The PDK used here is IHP SG13G2 with a modified .lib file: the timing, capacitance and power values were changed, while the .lef, .gds and wire RC files are unchanged. All results below are for the modified .lib, and differ from what the original PDK gives.

===== src/rtl/clksel_pkg.sv =====
// Shared definitions for the clock-select controller: default timing
// parameters and the select FSM state type.
package clksel_pkg;

  localparam int unsigned WIN_DEF     = 64;
  localparam int unsigned MINEDGE_DEF = 4;
  localparam int unsigned HOLD_DEF    = 16;

  // Encoding is {switching, select} so both outputs are raw state-flop bits.
  typedef enum logic [1:0] {
    SEL_A  = 2'b00,
    SEL_B  = 2'b01,
    HOLD_A = 2'b10,
    HOLD_B = 2'b11
  } state_t;

endpackage


===== src/rtl/edge_sync.sv =====
// Two-flop synchronizer plus one delay flop; pulses d_edge for one clk cycle
// per rising edge of the asynchronous input d.
module edge_sync (
  input  logic clk,
  input  logic rst,
  input  logic d,
  output logic d_edge
);

  logic r_q1;
  logic r_q2;
  logic r_q3;

  always_ff @(posedge clk or posedge rst) begin
    if (rst) begin
      r_q1 <= 1'b0;
      r_q2 <= 1'b0;
      r_q3 <= 1'b0;
    end else begin
      r_q1 <= d;
      r_q2 <= r_q1;
      r_q3 <= r_q2;
    end
  end

  assign d_edge = r_q2 & ~r_q3;

endmodule


===== src/rtl/clksel_ctrl.sv =====
// Clock-source monitor and glitch-safe mux select: counts edges of clka/clkb
// per window, flags liveness, and switches select with a frozen HOLD period.
module clksel_ctrl
  import clksel_pkg::*;
#(
  parameter int unsigned WIN     = WIN_DEF,
  parameter int unsigned MINEDGE = MINEDGE_DEF,
  parameter int unsigned HOLD    = HOLD_DEF
) (
  input  logic clk,
  input  logic rst,
  input  logic clka,
  input  logic clkb,
  input  logic pref,
  output logic select,
  output logic a_ok,
  output logic b_ok,
  output logic switching,
  output logic fault
);

  localparam int unsigned WW = $clog2(WIN);
  localparam int unsigned EW = $clog2(MINEDGE + 1);
  localparam int unsigned HW = $clog2(HOLD + 1);

  localparam logic [WW-1:0] WLAST = WW'(WIN - 1);
  localparam logic [EW-1:0] EMAX  = EW'(MINEDGE);
  localparam logic [HW-1:0] HLAST = HW'(HOLD - 1);

  logic          w_a_edge;
  logic          w_b_edge;
  logic          w_wend;
  logic [WW-1:0] r_wcnt;
  logic [EW-1:0] r_acnt;
  logic [EW-1:0] r_bcnt;
  logic [EW-1:0] w_acnt_nxt;
  logic [EW-1:0] w_bcnt_nxt;
  logic          r_a_ok;
  logic          r_b_ok;
  logic          r_fault;
  state_t        r_state;
  state_t        w_state_nxt;
  logic [HW-1:0] r_hcnt;
  logic [HW-1:0] w_hcnt_nxt;

  edge_sync u_sync_a (
    .clk    (clk),
    .rst    (rst),
    .d      (clka),
    .d_edge (w_a_edge)
  );

  edge_sync u_sync_b (
    .clk    (clk),
    .rst    (rst),
    .d      (clkb),
    .d_edge (w_b_edge)
  );

  function automatic logic [EW-1:0] sat_inc(input logic [EW-1:0] cnt, input logic inc);
    sat_inc = (inc && (cnt != EMAX)) ? cnt + EW'(1) : cnt;
  endfunction

  assign w_wend     = (r_wcnt == WLAST);
  assign w_acnt_nxt = sat_inc(r_acnt, w_a_edge);
  assign w_bcnt_nxt = sat_inc(r_bcnt, w_b_edge);

  // Saturation at MINEDGE turns ">= MINEDGE" into a plain equality test,
  // and the verdict uses the incremented count so a last-cycle edge counts.
  always_ff @(posedge clk or posedge rst) begin
    if (rst) begin
      r_wcnt  <= '0;
      r_acnt  <= '0;
      r_bcnt  <= '0;
      r_a_ok  <= 1'b0;
      r_b_ok  <= 1'b0;
      r_fault <= 1'b0;
    end else if (w_wend) begin
      r_wcnt  <= '0;
      r_acnt  <= '0;
      r_bcnt  <= '0;
      r_a_ok  <= (w_acnt_nxt == EMAX);
      r_b_ok  <= (w_bcnt_nxt == EMAX);
      r_fault <= (w_acnt_nxt != EMAX) && (w_bcnt_nxt != EMAX);
    end else begin
      r_wcnt  <= r_wcnt + WW'(1);
      r_acnt  <= w_acnt_nxt;
      r_bcnt  <= w_bcnt_nxt;
    end
  end

  always_ff @(posedge clk or posedge rst) begin
    if (rst) begin
      r_state <= SEL_A;
      r_hcnt  <= '0;
    end else begin
      r_state <= w_state_nxt;
      r_hcnt  <= w_hcnt_nxt;
    end
  end

  always_comb begin
    w_state_nxt = r_state;
    w_hcnt_nxt  = '0;
    case (r_state)
      SEL_A: begin
        if (!r_fault && r_b_ok && (pref || !r_a_ok)) w_state_nxt = HOLD_B;
      end
      SEL_B: begin
        if (!r_fault && r_a_ok && (!pref || !r_b_ok)) w_state_nxt = HOLD_A;
      end
      HOLD_A: begin
        if (r_hcnt == HLAST) w_state_nxt = SEL_A;
        else                 w_hcnt_nxt  = r_hcnt + HW'(1);
      end
      HOLD_B: begin
        if (r_hcnt == HLAST) w_state_nxt = SEL_B;
        else                 w_hcnt_nxt  = r_hcnt + HW'(1);
      end
      default: w_state_nxt = SEL_A;
    endcase
  end

  assign select    = r_state[0];
  assign switching = r_state[1];
  assign a_ok      = r_a_ok;
  assign b_ok      = r_b_ok;
  assign fault     = r_fault;

endmodule


===== config.mk =====
export PLATFORM = ihp-sg13g2
export DESIGN_NAME = clksel_ctrl
export DESIGN_NICKNAME = d
export VERILOG_FILES = /design/src/rtl/clksel_pkg.sv /design/src/rtl/edge_sync.sv /design/src/rtl/clksel_ctrl.sv
export SDC_FILE = /design/constraint.sdc
export NUM_CORES = 1
export LEC_CHECK = 0
export BUFFER_PORTS_ARGS = -buffer_cell sg13g2_buf_2
export CAP_MARGIN = 20
export CORE_UTILIZATION = 30
export CTS_CLUSTER_SIZE = 7
export DETAILED_ROUTE_END_ITERATION = 6
export LIB_FILES = /design/modified/sg13g2_stdcell_typ_1p20V_25C.lib
export PLACE_DENSITY = 0.51
export SYNTH_ARGS = -nofsm -noshare
export SYNTH_HDL_FRONTEND = slang
export SYNTH_SLANG_ARGS = --single-unit
export TNS_END_PERCENT = 50

===== constraint.sdc =====
create_clock -name clk -period 2.5 [get_ports clk]
set_input_delay 0.5 -clock clk [delete_from_list [all_inputs] [get_ports clk]]
set_output_delay 0.5 -clock clk [all_outputs]
set_load 0.005 [all_outputs]

===== ihp-sg13g2_excerpts/config.mk =====
# From ihp-sg13g2/config.mk (excerpt)
# The design's config.mk overrides what is set with ?=.
export DONT_USE_CELLS += \
sg13g2_lgcp_1 \
sg13g2_sighold \
sg13g2_slgcp_1 \
sg13g2_dfrbp_2
export CORE_MARGIN ?= 17.5
export PLACE_DENSITY ?= 0.65
export MIN_ROUTING_LAYER    ?= Metal2
export MAX_ROUTING_LAYER    ?= Metal5

===== ihp-sg13g2_excerpts/tech.lef =====
# From ihp-sg13g2/lef/sg13g2_tech.lef (excerpt)
LAYER Metal1
  TYPE ROUTING ;
  DIRECTION HORIZONTAL ;
  PITCH 0.42 ;
  WIDTH 0.16 ;
END Metal1
LAYER Metal2
  TYPE ROUTING ;
  DIRECTION VERTICAL ;
  PITCH 0.48 ;
  WIDTH 0.20 ;
END Metal2
LAYER Metal3
  TYPE ROUTING ;
  DIRECTION HORIZONTAL ;
  PITCH 0.42 ;
  WIDTH 0.20 ;
END Metal3
LAYER Metal4
  TYPE ROUTING ;
  DIRECTION VERTICAL ;
  PITCH 0.48 ;
  WIDTH 0.20 ;
END Metal4
LAYER Metal5
  TYPE ROUTING ;
  DIRECTION HORIZONTAL ;
  PITCH 0.42 ;
  WIDTH 0.20 ;
END Metal5
# From ihp-sg13g2/lef/sg13g2_stdcell.lef (excerpt)
SITE CoreSite
  CLASS CORE ;
  SIZE 0.48 BY 3.78 ;
END CoreSite

===== ihp-sg13g2_excerpts/setRC.tcl =====
# From ihp-sg13g2/setRC.tcl (excerpt)
# kohm/um and pF/um, for estimates until the routed wires are extracted.
set_layer_rc -layer Metal2 -resistance 2.53519E-03 -capacitance 1.69121E-04
set_layer_rc -layer Metal3 -resistance 1.54329E-03 -capacitance 1.82832E-04
set_layer_rc -layer Metal4 -resistance 6.31424E-04 -capacitance 1.66454E-04
set_layer_rc -layer Metal5 -resistance 6.84051E-04 -capacitance 8.57431E-05
set_wire_rc -signal -resistance 2.07259E-03 -capacitance 1.73072E-04
set_wire_rc -clock -resistance 2.48603E-03 -capacitance 1.44812E-04

===== ihp-sg13g2_excerpts/modified/cells.lib =====
/* modified .lib: these are not the original PDK's values */
/* An excerpt, not the whole library; the values are the modified ones that the flow read. Cells:
   for some kinds of gate, the type with the most instances after synthesis of run 1. Some cells of
   the worst setup path after synthesis of run 1 are included. Delay tables are given for some arcs
   of that path, cut to the rows and columns near its slews and loads. Where several tables fit an
   arc's edges, the slowest sets its delay; tables that set no delay on this path are left out. The
   other tables are samples, cut to their first index points. Everything else is left out. */
/* /design/modified/sg13g2_stdcell_typ_1p20V_25C.lib (modified) */
library (sg13g2_stdcell_typ_1p20V_25C) {
  delay_model : table_lookup;
  capacitive_load_unit (1,pf);
  leakage_power_unit : "1pW";
  time_unit : "1ns";
  voltage_unit : "1V";
  nom_voltage : 1.2;
  power_lut_template (POWER_7x7ds1) {
    variable_1 : input_transition_time;
    variable_2 : total_output_net_capacitance;
  }
  lu_table_template (TIMING_DELAY_7x7ds1) {
    variable_1 : input_net_transition;
    variable_2 : total_output_net_capacitance;
  }
  power_lut_template (passive_POWER_7x1ds1) {
    variable_1 : input_transition_time;
  }
  cell (sg13g2_a21o_1) {
    area : 12.7008;
    pin (X) {
      direction : "output";
      function : "((A1*A2)+B1)";
      timing () {
        related_pin : "A1";
        timing_sense : positive_unate;
        timing_type : combinational;
        when : "!B1";
        cell_rise (TIMING_DELAY_7x7ds1) {
          index_1 ("0.0186, 0.0966");
          index_2 ("0.001, 0.0234");
          values ( \
            "0.104192, 0.195383", \
            "0.150469, 0.241822" \
          );
        }
      }
    }
    pin (A1) {
      direction : "input";
      capacitance : 0.00203818;
      rise_capacitance : 0.00203248;
      fall_capacitance : 0.00204389;
    }
    pin (A2) {
      direction : "input";
      capacitance : 0.00210551;
      rise_capacitance : 0.00213854;
      fall_capacitance : 0.00207246;
    }
    pin (B1) {
      direction : "input";
      capacitance : 0.00197372;
      rise_capacitance : 0.00202197;
      fall_capacitance : 0.00192548;
    }
  }
  cell (sg13g2_a21oi_1) {
    area : 9.072;
    cell_leakage_power : 164.847;
    pin (Y) {
      direction : "output";
      function : "!((A1*A2)+B1)";
    }
    pin (A1) {
      direction : "input";
      capacitance : 0.00226044;
      rise_capacitance : 0.00223944;
      fall_capacitance : 0.00228144;
    }
    pin (A2) {
      direction : "input";
      capacitance : 0.00228712;
      rise_capacitance : 0.00232187;
      fall_capacitance : 0.00225237;
    }
    pin (B1) {
      direction : "input";
      capacitance : 0.00215872;
      rise_capacitance : 0.0022116;
      fall_capacitance : 0.00210584;
    }
  }
  cell (sg13g2_and2_1) {
    area : 9.072;
    cell_leakage_power : 148.619;
    pin (X) {
      direction : "output";
      function : "(A*B)";
      timing () {
        related_pin : "A";
        timing_sense : positive_unate;
        timing_type : combinational;
        cell_rise (TIMING_DELAY_7x7ds1) {
          index_1 ("0.0186, 0.0966, 0.174");
          index_2 ("0.001, 0.0234, 0.039");
          values ( \
            "0.0742532, 0.151292, 0.200239", \
            "0.110306, 0.188434, 0.237297", \
            "0.133964, 0.213018, 0.262134" \
          );
        }
      }
    }
    pin (A) {
      direction : "input";
      capacitance : 0.00213575;
      rise_capacitance : 0.00213727;
      fall_capacitance : 0.00213422;
    }
    pin (B) {
      direction : "input";
      capacitance : 0.00213034;
      rise_capacitance : 0.00217518;
      fall_capacitance : 0.0020855;
    }
  }
  cell (sg13g2_buf_8) {
    area : 23.5872;
    cell_leakage_power : 796.593;
    pin (X) {
      direction : "output";
      function : "A";
      timing () {
        related_pin : "A";
        timing_sense : positive_unate;
        timing_type : combinational;
        cell_rise (TIMING_DELAY_7x7ds1) {
          index_1 ("0.0186, 0.0966");
          index_2 ("0.001, 0.1872");
          values ( \
            "0.0541943, 0.12485", \
            "0.0908681, 0.162664" \
          );
        }
      }
    }
    pin (A) {
      direction : "input";
      capacitance : 0.00693828;
      rise_capacitance : 0.00705417;
      fall_capacitance : 0.0068224;
    }
  }
  cell (sg13g2_dfrbpq_1) {
    area : 48.9888;
    cell_leakage_power : 852.562;
    pin (Q) {
      direction : "output";
      function : "IQ";
      timing () {
        related_pin : "CLK";
        timing_sense : non_unate;
        timing_type : rising_edge;
        cell_rise (TIMING_DELAY_7x7ds1) {
          index_1 ("0.0186, 0.0966");
          index_2 ("0.001, 0.0234");
          values ( \
            "0.187574, 0.265867", \
            "0.23266, 0.311642" \
          );
        }
      }
    }
    pin (CLK) {
      direction : "input";
      capacitance : 0.00296356;
      rise_capacitance : 0.0031772;
      fall_capacitance : 0.0027143;
      internal_power () {
        rise_power (passive_POWER_7x1ds1) {
          index_1 ("0.0186, 0.0966");
          values ( \
            "0.0182272, 0.0175898" \
          );
        }
      }
    }
    pin (D) {
      direction : "input";
      capacitance : 0.00151899;
      rise_capacitance : 0.0015082;
      fall_capacitance : 0.0015298;
    }
    pin (RESET_B) {
      direction : "input";
      capacitance : 0.00544273;
      rise_capacitance : 0.00545335;
      fall_capacitance : 0.00543387;
    }
    ff (IQ,IQN) {
      clear : "RESET_B'";
      clocked_on : "CLK";
      next_state : "D";
    }
  }
  cell (sg13g2_inv_1) {
    area : 5.4432;
    cell_leakage_power : 89.4645;
    pin (Y) {
      direction : "output";
      function : "!(A)";
      timing () {
        related_pin : "A";
        timing_sense : negative_unate;
        timing_type : combinational;
        cell_rise (TIMING_DELAY_7x7ds1) {
          index_1 ("0.0186, 0.0966");
          index_2 ("0.001, 0.0234");
          values ( \
            "0.0265285, 0.109517", \
            "0.0513851, 0.164319" \
          );
        }
      }
    }
    pin (A) {
      direction : "input";
      capacitance : 0.00295347;
      rise_capacitance : 0.00300678;
      fall_capacitance : 0.00290018;
    }
  }
  cell (sg13g2_mux2_1) {
    area : 18.144;
    cell_leakage_power : 335.021;
    pin (X) {
      direction : "output";
      function : "(!S*A0)+(S*A1)";
      timing () {
        related_pin : "A0";
        timing_sense : positive_unate;
        timing_type : combinational;
        cell_rise (TIMING_DELAY_7x7ds1) {
          index_1 ("0.0186, 0.0966");
          index_2 ("0.001, 0.0234, 0.039");
          values ( \
            "0.0793178, 0.150218, 0.194784", \
            "0.114972, 0.186207, 0.23087" \
          );
        }
      }
    }
    pin (A0) {
      direction : "input";
      capacitance : 0.00261372;
      rise_capacitance : 0.00265363;
      fall_capacitance : 0.0025738;
    }
    pin (A1) {
      direction : "input";
      capacitance : 0.00271153;
      rise_capacitance : 0.00275129;
      fall_capacitance : 0.00267178;
    }
    pin (S) {
      direction : "input";
      capacitance : 0.00474729;
      rise_capacitance : 0.00479079;
      fall_capacitance : 0.00470379;
    }
  }
  cell (sg13g2_nand2_1) {
    area : 7.2576;
    cell_leakage_power : 96.6823;
    pin (Y) {
      direction : "output";
      function : "!(A*B)";
      timing () {
        related_pin : "A";
        timing_sense : negative_unate;
        timing_type : combinational;
        cell_rise (TIMING_DELAY_7x7ds1) {
          index_1 ("0.0186, 0.0966, 0.174");
          index_2 ("0.001, 0.0234");
          values ( \
            "0.0318052, 0.121604", \
            "0.0611878, 0.181318", \
            "0.075851, 0.228631" \
          );
        }
      }
    }
    pin (A) {
      direction : "input";
      capacitance : 0.00216445;
      rise_capacitance : 0.00219573;
      fall_capacitance : 0.00213317;
    }
    pin (B) {
      direction : "input";
      capacitance : 0.00223359;
      rise_capacitance : 0.00232202;
      fall_capacitance : 0.00214515;
    }
  }
  cell (sg13g2_nand3_1) {
    area : 9.072;
    pin (Y) {
      direction : "output";
      function : "!(A*B*C)";
      timing () {
        related_pin : "C";
        timing_sense : negative_unate;
        timing_type : combinational;
        cell_fall (TIMING_DELAY_7x7ds1) {
          index_1 ("0.0186, 0.0966");
          index_2 ("0.001, 0.0234");
          values ( \
            "0.0800115, 0.269518", \
            "0.11605, 0.313268" \
          );
        }
      }
    }
    pin (A) {
      direction : "input";
      capacitance : 0.00215983;
      rise_capacitance : 0.0021868;
      fall_capacitance : 0.00213285;
    }
    pin (B) {
      direction : "input";
      capacitance : 0.00225712;
      rise_capacitance : 0.00233618;
      fall_capacitance : 0.00217805;
    }
    pin (C) {
      direction : "input";
      capacitance : 0.00223438;
      rise_capacitance : 0.00232519;
      fall_capacitance : 0.00214357;
    }
  }
  cell (sg13g2_nor2_1) {
    area : 7.2576;
    cell_leakage_power : 169.164;
    pin (Y) {
      direction : "output";
      function : "!(A+B)";
      timing () {
        related_pin : "A";
        timing_sense : negative_unate;
        timing_type : combinational;
        cell_rise (TIMING_DELAY_7x7ds1) {
          index_1 ("0.0186, 0.0966");
          index_2 ("0.001, 0.0234");
          values ( \
            "0.0423674, 0.174646", \
            "0.0662667, 0.20608" \
          );
        }
      }
      internal_power () {
        related_pin : "B";
        rise_power (POWER_7x7ds1) {
          index_1 ("0.0186, 0.0966, 0.174");
          index_2 ("0.001, 0.0234, 0.039");
          values ( \
            "0.00212556, 0.00252312, 0.00252551", \
            "0.00204618, 0.0022821, 0.0023159", \
            "0.00219281, 0.00226105, 0.00227917" \
          );
        }
      }
    }
    pin (A) {
      direction : "input";
      capacitance : 0.00246295;
      rise_capacitance : 0.00243987;
      fall_capacitance : 0.00248604;
    }
    pin (B) {
      direction : "input";
      capacitance : 0.00236444;
      rise_capacitance : 0.00242414;
      fall_capacitance : 0.00230473;
    }
  }
  cell (sg13g2_o21ai_1) {
    area : 9.072;
    cell_leakage_power : 184.894;
    pin (Y) {
      direction : "output";
      function : "!((A1+A2)*B1)";
      timing () {
        related_pin : "B1";
        timing_sense : negative_unate;
        timing_type : combinational;
        when : "(!A1 * A2)";
        cell_rise (TIMING_DELAY_7x7ds1) {
          index_1 ("0.0186, 0.0966");
          index_2 ("0.001, 0.0234");
          values ( \
            "0.0306672, 0.12152", \
            "0.0584906, 0.17229" \
          );
        }
      }
    }
    pin (A1) {
      direction : "input";
      capacitance : 0.00262981;
      rise_capacitance : 0.00270206;
      fall_capacitance : 0.00255756;
    }
    pin (A2) {
      direction : "input";
      capacitance : 0.00260567;
      rise_capacitance : 0.00275148;
      fall_capacitance : 0.00245985;
    }
    pin (B1) {
      direction : "input";
      capacitance : 0.00250351;
      rise_capacitance : 0.0025737;
      fall_capacitance : 0.00243332;
    }
  }
  cell (sg13g2_xnor2_1) {
    area : 14.5152;
    cell_leakage_power : 370.057;
    pin (Y) {
      direction : "output";
      function : "!(A^B)";
      timing () {
        related_pin : "A";
        timing_sense : non_unate;
        timing_type : combinational;
        cell_rise (TIMING_DELAY_7x7ds1) {
          index_1 ("0.0186, 0.0966");
          index_2 ("0.001, 0.0234, 0.039");
          values ( \
            "0.0669072, 0.22929, 0.339907", \
            "0.100783, 0.268857, 0.379921" \
          );
        }
      }
      internal_power () {
        related_pin : "B";
        rise_power (POWER_7x7ds1) {
          index_1 ("0.0186, 0.0966");
          index_2 ("0.001, 0.0234");
          values ( \
            "0.010182, 0.0101396", \
            "0.00975036, 0.00995215" \
          );
        }
      }
    }
    pin (A) {
      direction : "input";
      capacitance : 0.00460987;
      rise_capacitance : 0.00463708;
      fall_capacitance : 0.00458265;
    }
    pin (B) {
      direction : "input";
      capacitance : 0.00417241;
      rise_capacitance : 0.00418988;
      fall_capacitance : 0.00415495;
    }
  }
}

# results with the modified .lib
Cells and area after synthesis of run 1, for the excerpt's cell types:

Instances and area
* dfrbpq_1: count 28, total area 1371.7 um^2
* nor2_1: count 10, total area 72.6 um^2
* o21ai_1: count 8, total area 72.6 um^2
* xnor2_1: count 7, total area 101.6 um^2
* nand2_1: count 6, total area 43.5 um^2
* inv_1: count 6, total area 32.7 um^2
* and2_1: count 5, total area 45.4 um^2
* nand3_1: count 4, total area 36.3 um^2
* a21oi_1: count 3, total area 27.2 um^2
* buf_8: count 1, total area 23.6 um^2
* mux2_1: count 1, total area 18.1 um^2
* a21o_1: count 1, total area 12.7 um^2
* types not in the excerpt (10): count 21, total area 237.7 um^2
* all cells: count 101, total area 2095.6 um^2

Worst setup path after synthesis of run 1, arc by arc:

OpenSTA, ideal clock, no wires.

* path type: input to register
* input arrival: 0.5000 ns

Arcs
* nand2_1: timing arc A->Y, edges fall->rise, slew at the input 0.0000 ns, output load 0.0047 pF, arc delay 0.0383 ns
* nand3_1: timing arc C->Y, edges rise->fall, slew at the input 0.0578 ns, output load 0.0024 pF, arc delay 0.1105 ns
* o21ai_1: timing arc B1->Y, edges fall->rise, slew at the input 0.0764 ns, output load 0.0020 pF, arc delay 0.0562 ns
* a21o_1: timing arc A1->X, edges rise->rise, slew at the input 0.0718 ns, output load 0.0015 pF, arc delay 0.1378 ns

* arrival: 0.8428 ns
* data required time: 2.3570 ns
* path slack: 1.5142 ns

# results with the modified .lib
==> summary by stage, run 1 <==
Outcome
The flow ran to the end, and the final reports show no timing, DRC or antenna violations.

Route
The total length of routed wires is roughly 2500 µm. The pre-antenna-repair detailed-routing pass consisted of 3 iterations. Dividing the detail-routed wire length by the instance count gives between 20 and 25 µm.

The via density per instance is around 6.0. Detailed routing placed a total of 0 µm of wire on Metal4. The final antenna-violating net count is 0.

The top layer used by detailed routing is Metal3. After detailed routing, the wire length on Metal2 is around 1300 µm. The DRC violation count after routing is 0. The first routing iteration left 22 violations. The detailed router placed 704 vias in this run. After detailed routing, the Metal3 layer carries approximately 1200 µm of wire.

Floorplan
The width of the die is 119 µm. The region available for standard cell placement spans approximately 0.0066 mm². The total number of tap cells is 0. For this design the top-level I/O count stands at 10. The die covers about 0.014 mm². The vertical die dimension is 119 µm. After floorplanning, the core was divided into 21 placement rows. The effective utilization at floorplan is 0.318.

STA
The clock skew after layout is 0.00300 ns. The count of pins over their slew limit came to 0. The worst slew margin relative to its limit is 0.909. Derived from the worst setup path, the maximum achievable clock frequency is between 0.8 and 0.9 GHz. The final hold violation count came to 0.

Setup violations remaining at the end of the flow were counted as 0. Dividing the final minimum period by the clock period gives 0.465. The sum of negative setup slack is 0 ns. Setup repair after global routing left no endpoint under its margin. At the pin with the least slew margin, the transition time is 0.227 ns. The minimum period implied by the final worst setup slack is approximately 1.2 ns. The max-fanout violation count is 0.

Pwr
Dividing total power by cell area gives a power density of 598 mW/mm². In this run the static leakage power is ~0.40 µW. The post-layout total power is between 1000 and 1500 µW.

The largest vdd supply drop is 2800 µV.

Worst setup path
The element type at the critical path start is a flip-flop. The arrival time of the worst setup path is between 1 and 1.5 ns. The worst register-to-register path ends at fault$_DFFE_PP0P_.

The number of cells on the worst reg-to-reg path is 4. The worst register-to-register path begins at r_wcnt[0]$_DFF_PP0_. For the worst setup path, the data required time is 2.55 ns. Along the worst path, the maximum fanout reaches 7.

Following the worst setup path forward leads to its endpoint at fault$_DFFE_PP0P_. For flop-to-flop paths, the worst setup slack is about 1.3 ns. In this run the worst setup path begins at r_wcnt[0]$_DFF_PP0_.

The critical path in this run is classified as reg2reg. The worst setup path is captured at a flip-flop.

Synthesis
The cell accounting for the most synthesized area is dfrbpq_1. The sequential share of the synthesized area is 0.655. The post-synth net total is 106. The count of unique library cells instantiated by Yosys is 22. After synthesis, the cell types taking the most area are dfrbpq_1 65%, xnor2_1 4.8%, nor2_1 3.5%. The mapped netlist covers 0.00210 mm². The number of warnings issued by yosys is 1. Counting instances in the post-synthesis netlist gives the leading cell types as 28 x dfrbpq_1, 10 x nor2_1, 8 x o21ai_1, 7 x nor2b_1, 7 x xnor2_1. The average size of a mapped cell is approximately 21 µm². By instance count, the leading cell after synthesis is dfrbpq_1. The dominant register cell in the synthesized netlist is dfrbpq_1. In the synthesized netlist, the number of instances is roughly 100.

The post-synthesis register bit count is 28. The fraction of synthesized cell area taken by the top area cell type is 0.655.

Clock network
Post-CTS timing repair inserted 0 buffers for setup. The number of cells upsized or downsized after cts is 0. The cell at the root of the clock tree is buf_4. The clock latency on the worst-skew pair is 0.18 ns. The CTS tree is built.

The count of hold buffers inserted by post-cts repair is 0. The clock slew at the register clock pins of the worst setup and hold paths is approximately 0.05 ns. The H-tree depth reported by CTS is 2.

Clock tree synthesis found a total of 28 sinks. The number of CTS-inserted buffers is 5. The buffer levels on the longest clock path is 2.

Placed design
The congestion estimate from routability-driven global placement came to roughly 0.46. The HPWL after detailed placement is around 1900 µm. The number of port buffers is 9.

GRT
Entering global routing, the biggest net connects 9 pins. In the global route stage, overall resource usage came out at 0.0276. The total congestion overflow is 0. The first-pass GRT wire length is ~4200 µm. The via count of the first global-routing pass is approximately 740. The initial antenna violation count came to 0.

Layout
The repair_antennas step left the layout with diodes totalling 0. The share of post-route cells with drive strength above 1 is 0.144. The area added between synthesis and finish is 7.62%. The number of nets at the end of the flow is 125.

Hold path
In this run the worst hold path is classified as reg2reg.

Job
The number of maximum-capacitance violations is 0.
## layout make-up
| cell class | instances | area, µm² |
|---|---|---|
| fill | 424 | 4340 |
| multi-input combinational | 66 | 668 |
| timing repair buffer | 13 | 111 |
| inverter | 6 | 32.7 |
| sequential | 28 | 1370 |
| clock buffer | 5 | 72.6 |
## per-stage QoR
stage                     area [µm²]  instances   util  hold slack [ns]  setup WS (ns)
after floorplan                 2100        101      -            0.222           1.05
after global placement          2180        113  0.331            0.225           1.30
after detailed placement        2180        113  0.331            0.223           1.29
after CTS                       2260        118  0.342            0.235           1.32
after global routing            2260        118  0.342            0.241           1.26
final                           2260        118  0.342            0.238           1.34
## report_power, final
group | switching [µW] | total (µW) | internal (µW)
sequential | 21.3 | 1100 | 1080
combinational | 37.8 | 81.0 | 43.1
clock | 87.1 | 164 | 77.0
total | 146 | 1350 | 1200
## state kept, by name (all words and copies together) (netlist names)
| name | flops |
|---|---|
| u_sync_b.r_q2 | 1 |
| u_sync_a.r_q3 | 1 |
| fault | 1 |
| r_state | 2 |
| u_sync_a.r_q2 | 1 |
| u_sync_b.r_q1 | 1 |
| r_acnt | 3 |
| a_ok | 1 |
| r_hcnt | 5 |
| u_sync_b.r_q3 | 1 |
| u_sync_a.r_q1 | 1 |
| r_bcnt | 3 |
| b_ok | 1 |
| r_wcnt | 6 |
## critical path: stages, from the launching register on
cell and delay [ns]:
dfrbpq_1 0.28, and4_1 0.23, and3_2 0.22, buf_1 0.13, mux2_1 0.17
## per-layer routing
layer / track usage / up-vias
Metal1: - / 390
Metal2: 0.0654 / 314
Metal3: 0.0472 / 0
Metal4: 0 / 0
Metal5: 0 / -
## how the worst min path moves through the flow
| stage | end | depth (start not counted) | from |
|---|---|---|---|
| after global routing | u_sync_b.r_q2$_DFF_PP0_ | 0 | u_sync_b.r_q1$_DFF_PP0_ |
| after global placement | u_sync_a.r_q2$_DFF_PP0_ | 0 | u_sync_a.r_q1$_DFF_PP0_ |
| after detailed placement | u_sync_a.r_q2$_DFF_PP0_ | 0 | u_sync_a.r_q1$_DFF_PP0_ |
| after CTS | u_sync_a.r_q2$_DFF_PP0_ | 0 | u_sync_a.r_q1$_DFF_PP0_ |
| after floorplan | u_sync_a.r_q2$_DFF_PP0_ | 0 | u_sync_a.r_q1$_DFF_PP0_ |
| final | u_sync_a.r_q2$_DFF_PP0_ | 0 | u_sync_a.r_q1$_DFF_PP0_ |
## cells by family (layout without fill, tap and decap cells)
group / after synthesis / in the layout / share of synthesized area
AO/OA/AOI/OAI: 12 / 12 / 0.0537
XOR/XNOR: 10 / 10 / 0.0693
buffers and inverters: 7 / 24 / 0.0268
flip-flops: 28 / 28 / 0.655
multiplexers: 1 / 1 / 0.00866
AND/OR/NAND/NOR: 43 / 43 / 0.187
## placed cells by master, fill, tap and decap left out
cell and instances:
and3_1 1, buf_2 9, a21oi_1 3, o21ai_1 8, and4_1 1, xnor2_1 7, buf_1 4, nand3_1 4
mux2_1 1, nor4_1 1, a21o_1 1, nor3_1 2, and3_2 1, nand2b_1 2, and2_1 5, inv_1 6
xor2_1 3, nor2_1 10, nand4_1 1, dfrbpq_1 28, nor2b_1 7, buf_4 5, nor3_2 2, nand2_1 6
No activity file was read; power rests on OpenSTA's default activity.
==> inputs of run 2 (changes only) <==
==> constraint.sdc (replaced) <==
create_clock -name clk -period 1.2 [get_ports clk]
set_input_delay 0.24 -clock clk [delete_from_list [all_inputs] [get_ports clk]]
set_output_delay 0.24 -clock clk [all_outputs]
set_load 0.005 [all_outputs]
# results with the modified .lib
==> run 2 against run 1 <==
  * Combinational power grew 110%
  * Design area grew 0.24%
  * Final cell count stayed put
  * Clock skew is 0.00070 ns lower
  * Largest cell class unchanged
  * Power is 110% higher
  * Register-to-register slack lost 1.2 ns
  * Non-clock buffer count is the same
  * Critical path depth stayed put
  * Sequential power up 110%
  * First-iteration DRC count unchanged
==> summary by stage, run 2 (synthesized netlist as in run 1, its figures left out) <==
Pwr
The power dissipated by switching net loads came to 302 µW (+110%). The share of total power in combinational logic is 0.061 (about the same). The leakage power is 0.401 µW (-0.50%). The relative contribution of sequential cells to total power is 0.818 (about the same). The switching power share of the total is 0.107 (-0.000938).

The clock network power share is 0.121 (about the same). The cell internal power dissipation is 2510 µW (+110%). The largest vdd supply drop is 5010 µV (+79%). The power density over the cells is 1240 mW/mm² (+110%).

Worst setup path
The data required time at the worst endpoint is 1.25 ns (-1.30 ns). The longest individual stage delay on the worst path is 0.27 ns (about the same). The number of buffer and inverter instances along the worst setup path was 1 (unchanged).

The number of cells on the critical path is 4 (unchanged). Broken down by cell family, the worst path's largest delay share belongs to simple AND/OR/NAND/NOR gates. The arrival time of the worst setup path is 1.08 ns (-0.13 ns). In this run the worst setup path terminates at r_acnt[2]$_DFF_PP0_. The number of cells on the worst reg-to-reg path was 4 (unchanged). The kind of end point of the critical path is a flip-flop. The element type at the critical path start is a flip-flop.

The critical path is of the reg2reg type. The terminus of the critical flop-to-flop path is r_acnt[2]$_DFF_PP0_. The reg2reg setup slack is 0.17 ns (-1.17 ns). The cell with the biggest individual delay on the critical path is dfrbpq_1. The critical-path maximum fanout is 6 (-1). The signal on the critical path passes through and4_1 > and3_2 > buf_1 > nor2_1.

The source of the critical timing path is r_wcnt[0]$_DFF_PP0_. The source of the worst register-to-register timing path is r_wcnt[0]$_DFF_PP0_.

GRT
The global routing usage on Metal4 is 0 (unchanged). The global-route track usage on Metal3 is 0.0510 (+0.00383). The Metal2 usage in global routing is 0.0637 (-0.00169).

The via count of the first global-routing pass was 751 (+2.0%). The total track usage was 0.0284 (+0.000731). The first-pass GRT wire length is 4250 µm (+1.7%). The total congestion overflow is 0 (unchanged). The maximum number of pins on one net before global-route repair is 9 (unchanged). The busiest layer in global routing is Metal2. The initial antenna violation count is 0 (unchanged).

Placed design
The placed standard-cell area is 0.00219 mm² (+0.25%). The number of cells after detailed placement is 113 (unchanged). The HPWL after detailed placement is 1900 µm (about the same). The last weighted congestion value of the routability-driven placer is 0.461 (-0.19%). The worst slack after detailed placement is 0.146 ns (-1.14 ns). The number of port buffers was 9 (unchanged).

STA
The maximum clock rate is 0.968 GHz (+13%). The worst slew margin relative to its limit was 0.908 (-0.00110). The sum of negative setup slack is 0 ns (unchanged).

The clock skew after layout is 0.00231 ns (-0.000696 ns). The smallest setup slack after layout is 0.167 ns (-1.17 ns). The minimum period implied by the final worst setup slack is 1.03 ns (-0.130 ns).

The count of pins over their slew limit is 0 (unchanged). The final cycle utilization of the critical path is 0.861 (+0.396). The transition time of the tightest slew-check pin is 0.230 ns (+0.00275 ns). Setup repair after global routing left no endpoint under its margin. The number of endpoints failing setup at the final stage is 0 (unchanged). The max-fanout violation count is 0 (unchanged). The final hold violation count is 0 (unchanged).

Route
The count of TritonRoute iterations in the first routing pass was 4 (+1). The final antenna-violating net count was 0 (unchanged). The via density per instance was 6.13 (+2.7%).

The first-iteration detailed-routing DRC count is 22 (unchanged). The total via count in the routed design is 723 (+2.7%). The total length of routed wires is 2530 µm (+1.8%). The average wire per standard cell is 21.4 µm (+1.8%). The DRC violation count after routing is 0 (unchanged).

Hold path
The min-delay analysis places its worst path in the category in2reg. The worst hold path begins at clka.

Clock network
The number of CTS-inserted buffers came to 5 (unchanged). The H-tree depth reported by CTS was 2 (unchanged). The number of sinks handled by clock tree synthesis is 28 (unchanged). The CTS tree is built. The number of post-CTS setup repair buffers is 0 (unchanged).

The buffer levels on the longest clock path is 2 (unchanged). The number of cells upsized or downsized after cts came to 0 (unchanged). The clock latency on the worst-skew pair is 0.18 ns (about the same). The count of hold buffers inserted by post-cts repair came to 0 (unchanged).

The cell at the root of the clock tree is buf_4. The clock slew at the register clock pins of the worst setup and hold paths is 0.05 ns (about the same).

Job
The number of maximum-capacitance violations came to 0 (unchanged).

Layout
The number of nets at the end of the flow is 125 (unchanged). Compared with the post-synthesis result, the final layout area differs by 7.88%. The number of flip-flops under the largest register name came to 6 (unchanged). The summed area of non-filler cells in the final layout is 0.00226 mm² (+0.24%). The filler cell count in the final layout is 422 (-0.47%). Leaving out fill and tap cells, the most frequent cells in the layout are 28 x dfrbpq_1, 12 x buf_2, 10 x nor2_1. The area occupied by multi-input gates is 668 µm² (unchanged). Ranked by flip-flop count, first place goes to r_wcnt. The footprint of the flip-flops and latches is 0.00137 mm² (unchanged).

The share of post-route cells with drive strength above 1 came to 0.169 (+0.0254). The commonest non-fill, non-tap cell in the layout is dfrbpq_1. The final non-filler cell total is 118 (unchanged).

The largest registers in the layout are r_wcnt x6, r_hcnt x5. The number of diodes added for antenna fixing is 0 (unchanged).

Floorplan
The die area is 0.0141 mm² (unchanged). The vertical die dimension is 119 µm (unchanged). The total I/O pin count is 10 (unchanged). The number of standard-cell rows in the floorplan is 21 (unchanged). The width of the die is 119 µm (unchanged). The effective utilization at floorplan is 0.318 (unchanged). The core region area is 0.00659 mm² (unchanged). The total number of tap cells is 0 (unchanged).

Outcome
The flow ran to the end, and the final reports show no timing, DRC or antenna violations.
==> run 2: cell count changes in the layout (fill, tap and decap cells not counted) <==
cell | before | now
buf_2 | 9 | 12
buf_1 | 4 | 1
==> run 2: final cells by class <==
cell class / count / share of cell area
Clock buffer: 5 / 0.0321
Inverter: 6 / 0.0144
Multi-Input combinational cell: 66 / 0.295
Sequential cell: 28 / 0.607
Timing Repair Buffer: 13 / 0.0514
==> run 2: worst min-delay path by stage <==
stage	end	cells past startpoint
floorplan	u_sync_a.r_q2$_DFF_PP0_	0
global placement	u_sync_b.r_q2$_DFF_PP0_	0
detailed placement	u_sync_a.r_q2$_DFF_PP0_	0
CTS	u_sync_b.r_q1$_DFF_PP0_	1
global route	u_sync_a.r_q1$_DFF_PP0_	1
finish	u_sync_a.r_q1$_DFF_PP0_	1
==> run 2: per-stage QoR <==
stage                     hold WS, ns  utilization  power (µW)
final                           0.141        0.343        2810
after CTS                       0.134        0.343        2820
after global placement          0.226        0.332        2490
after floorplan                 0.222            -        2450
after detailed placement        0.230        0.332        2490
after global routing            0.126        0.343        2880
==> run 2: power by group through the flow <==
stage / Clock [µW] / Combinational, µW / Sequential (µW)
2_1_floorplan: 0 / 138 / 2310
3_3_place_gp: 0 / 164 / 2320
3_5_place_dp: 0 / 170 / 2320
4_1_cts: 355 / 170 / 2300
5_1_grt: 381 / 197 / 2300
6_report: 341 / 171 / 2300
==> run 2: layer usage <==
metal	share of wire	wire, µm
Metal5	0.00040	1
Metal4	0.0059	15
Metal3	0.50	1270
Metal2	0.49	1240
==> inputs of run 3 (changes only) <==
--- a/config.mk
+++ b/config.mk
@@ -7,11 +7,12 @@
 export LEC_CHECK = 0
 export BUFFER_PORTS_ARGS = -buffer_cell sg13g2_buf_2
 export CAP_MARGIN = 20
-export CORE_UTILIZATION = 30
+export CORE_AREA = 18 18 81 84
 export CTS_CLUSTER_SIZE = 7
 export DETAILED_ROUTE_END_ITERATION = 6
+export DIE_AREA = 0 0 99 102
 export LIB_FILES = /design/modified/sg13g2_stdcell_typ_1p20V_25C.lib
-export PLACE_DENSITY = 0.51
+export PLACE_DENSITY = 0.8
 export SYNTH_ARGS = -nofsm -noshare
 export SYNTH_HDL_FRONTEND = slang
 export SYNTH_SLANG_ARGS = --single-unit
# results with the modified .lib
==> run 3 against run 2 <==
  * Hold slack worse by 0.0064 ns
  * Clock skew is 0.0011 ns higher
  * Design area is 0.16% lower
  * Clock power is 25% lower
  * First-iteration DRC count is 18% lower
  * Sequential cell count stayed put
  * Power is 3.5% lower
  * Highest routed layer is now Metal4
  * Critical path depth is 1 lower
  * Count of clock-buffer cells in the layout stayed put
  * Critical path type unchanged
==> summary by stage, run 3 (synthesized netlist as in run 1, its figures left out) <==
Outcome
The run finished with clean final reports.

Hold path
The hold path startpoint is clkb. The path with the worst hold slack has its endpoint at u_sync_b.r_q1$_DFF_PP0_. The worst hold path depth is 1 (unchanged). The worst min-delay path class is in2reg.

Worst setup path
STA classifies the critical path endpoint as a flip-flop. The type of the worst setup path is reg2reg. The reg2reg setup slack is 0.17 ns (about the same). The arrival time of the worst setup path came to 1.09 ns (about the same). The worst setup path is launched from a flip-flop. The critical-path maximum fanout was 7 (+1). The data required time at the worst endpoint is 1.26 ns (about the same). In this run the worst setup path begins at r_wcnt[0]$_DFF_PP0_. The number of cells on the worst reg-to-reg path is 3 (-1).

In this run the critical register-to-register path is launched from r_wcnt[0]$_DFF_PP0_. The endpoint identified for the worst register-to-register timing path is fault$_DFFE_PP0P_.

Floorplan
The total number of tap cells is 0 (unchanged). The core region area is 0.00401 mm² (-39%). The number of standard-cell rows in the floorplan is 17 (-19%).

The vertical die dimension is 102 µm (-14%). The effective utilization at floorplan is 0.523 (+0.205). The total I/O pin count is 10 (unchanged). The width of the die came to 99 µm (-17%). The die area is 0.0101 mm² (-28%).

Clock network
The count of hold buffers inserted by post-cts repair is 0 (unchanged). The number of cells upsized or downsized after cts came to 0 (unchanged). The number of sinks handled by clock tree synthesis is 28 (unchanged). The clock slew at the register clock pins of the worst setup and hold paths is 0.07 ns (+0.02 ns). TritonCTS built the clock tree. The number of CTS-inserted buffers is 5 (unchanged). The cell at the root of the clock tree is buf_2. The number of post-CTS setup repair buffers is 0 (unchanged). The H-tree depth reported by CTS is 2 (unchanged).

The clock latency on the worst-skew pair came to 0.19 ns (about the same). The buffer levels on the longest clock path is 2 (unchanged).

Pwr
The post-layout total power is 2710 µW (-3.5%). The leakage power came to 0.175 µW (-56%). The largest vdd supply drop is 6860 µV (+37%).

The power density over the cells is 1200 mW/mm² (-3.4%).

Layout
The number of diodes added for antenna fixing is 0 (unchanged). The number of nets at the end of the flow is 129 (+3.2%). The area added between synthesis and finish is 7.71%.

Ranked by flip-flop count, first place goes to r_wcnt. Leaving out fill and tap cells, the most frequent cells in the layout are 28 x dfrbpq_1, 14 x buf_2, 10 x nor2_1. The number of flip-flops under the largest register name is 6 (unchanged). In the final layout, the registers with the most flip-flops are r_wcnt x6, r_hcnt x5. The commonest non-fill, non-tap cell in the layout is dfrbpq_1. The share of post-route cells with drive strength above 1 was 0.139 (-0.0301).

Placed design
The last weighted congestion value of the routability-driven placer is 0.467 (+1.3%). The number of port buffers is 9 (unchanged). The HPWL after detailed placement is 1940 µm (+2.0%).

Route
The count of TritonRoute iterations in the first routing pass is 4 (unchanged). The sum of routed wire segments on Metal2 is 1330 µm (+7.3%). The DRC violation count after routing is 0 (unchanged). The Metal3 wire length is 1090 µm (-14%).

The first-iteration detailed-routing DRC count is 18 (-18%). The total via count in the routed design is 727 (+0.55%). The average wire per standard cell is 20.1 µm (-6.2%). The Metal4 layer wire length in the routed design is 36 µm (+140%). The via density per instance is 5.96 (-2.7%).

The final antenna-violating net count came to 0 (unchanged). The total length of routed wires came to 2450 µm (-3.0%).

STA
The final hold violation count is 0 (unchanged). The max-fanout violation count came to 0 (unchanged). Setup repair after global routing left no endpoint under its margin. The count of pins over their slew limit came to 0 (unchanged). The worst hold margin was 0.135 ns (-0.00644 ns). The final cycle utilization of the critical path is 0.858 (-0.00236).

The sum of negative setup slack came to 0 ns (unchanged). The worst slew margin relative to its limit is 0.917 (+0.00919). The minimum period implied by the final worst setup slack was 1.03 ns (-0.00283 ns).

The maximum clock rate is 0.971 GHz (+0.27%). The clock skew after layout came to 0.00339 ns (+0.00108 ns). The number of endpoints failing setup at the final stage is 0 (unchanged). The transition time of the tightest slew-check pin is 0.207 ns (-0.0230 ns).

GRT
The maximum number of pins on one net before global-route repair is 9 (unchanged). The first-pass GRT wire length is 4290 µm (+1.0%). The total track usage is 0.0391 (+0.0108). The via count of the first global-routing pass was 748 (-0.40%). The initial antenna violation count was 0 (unchanged). The total congestion overflow is 0 (unchanged).

Job
The number of maximum-capacitance violations is 0 (unchanged).
run 3: cell types whose count changed in the layout (fill, tap and decap cells not counted), sizes merged:
cell,previous run,this run
buf,18,22
run 3: final cells by class:
type	count	area, µm²
clock buffers	5	45.4
inverters	6	32.7
multi-input cells	66	668
fillers	214	1750
repair buffers	17	140
flip-flops and latches	28	1370
run 3: how the worst max path moves through the flow:
stage	to	slack, ns	cells past startpoint
after detailed placement	fault$_DFFE_PP0P_	0.19	3
after global routing	fault$_DFFE_PP0P_	0.1	3
final	fault$_DFFE_PP0P_	0.17	3
after CTS	fault$_DFFE_PP0P_	0.16	3
after floorplan	a_ok$_DFFE_PP0P_	0.01	1
after global placement	fault$_DFFE_PP0P_	0.22	3
run 3: critical path: stages, from the launching register on:
cell and delay [ns]:
dfrbpq_1 0.28, and4_1 0.23, and3_2 0.22, mux2_1 0.17
run 3: where the power goes:
| part | internal, µW | switching (µW) | total [µW] |
|---|---|---|---|
| clock | 87.4 | 169 | 256 |
| sequential | 2240 | 43.1 | 2290 |
| combinational | 91.4 | 76.5 | 168 |
run 3: stage by stage:
| step | worst slack (ns) | util | instance area, µm² | std cells |
|---|---|---|---|---|
| floorplan | 0.0112 | - | 2100 | 101 |
| CTS | 0.164 | 0.563 | 2260 | 122 |
| global placement | 0.224 | 0.552 | 2210 | 117 |
| finish | 0.170 | 0.563 | 2260 | 122 |
| detailed placement | 0.189 | 0.552 | 2210 | 117 |
| global route | 0.0957 | 0.563 | 2260 | 122 |
run 3: metal layers:
layer	global-route usage	up-vias	part of all wire
Metal5	0	-	0
Metal3	0.0621	8	0.44
Metal4	0	0	0.015
Metal2	0.0978	322	0.54
Metal1	-	397	-
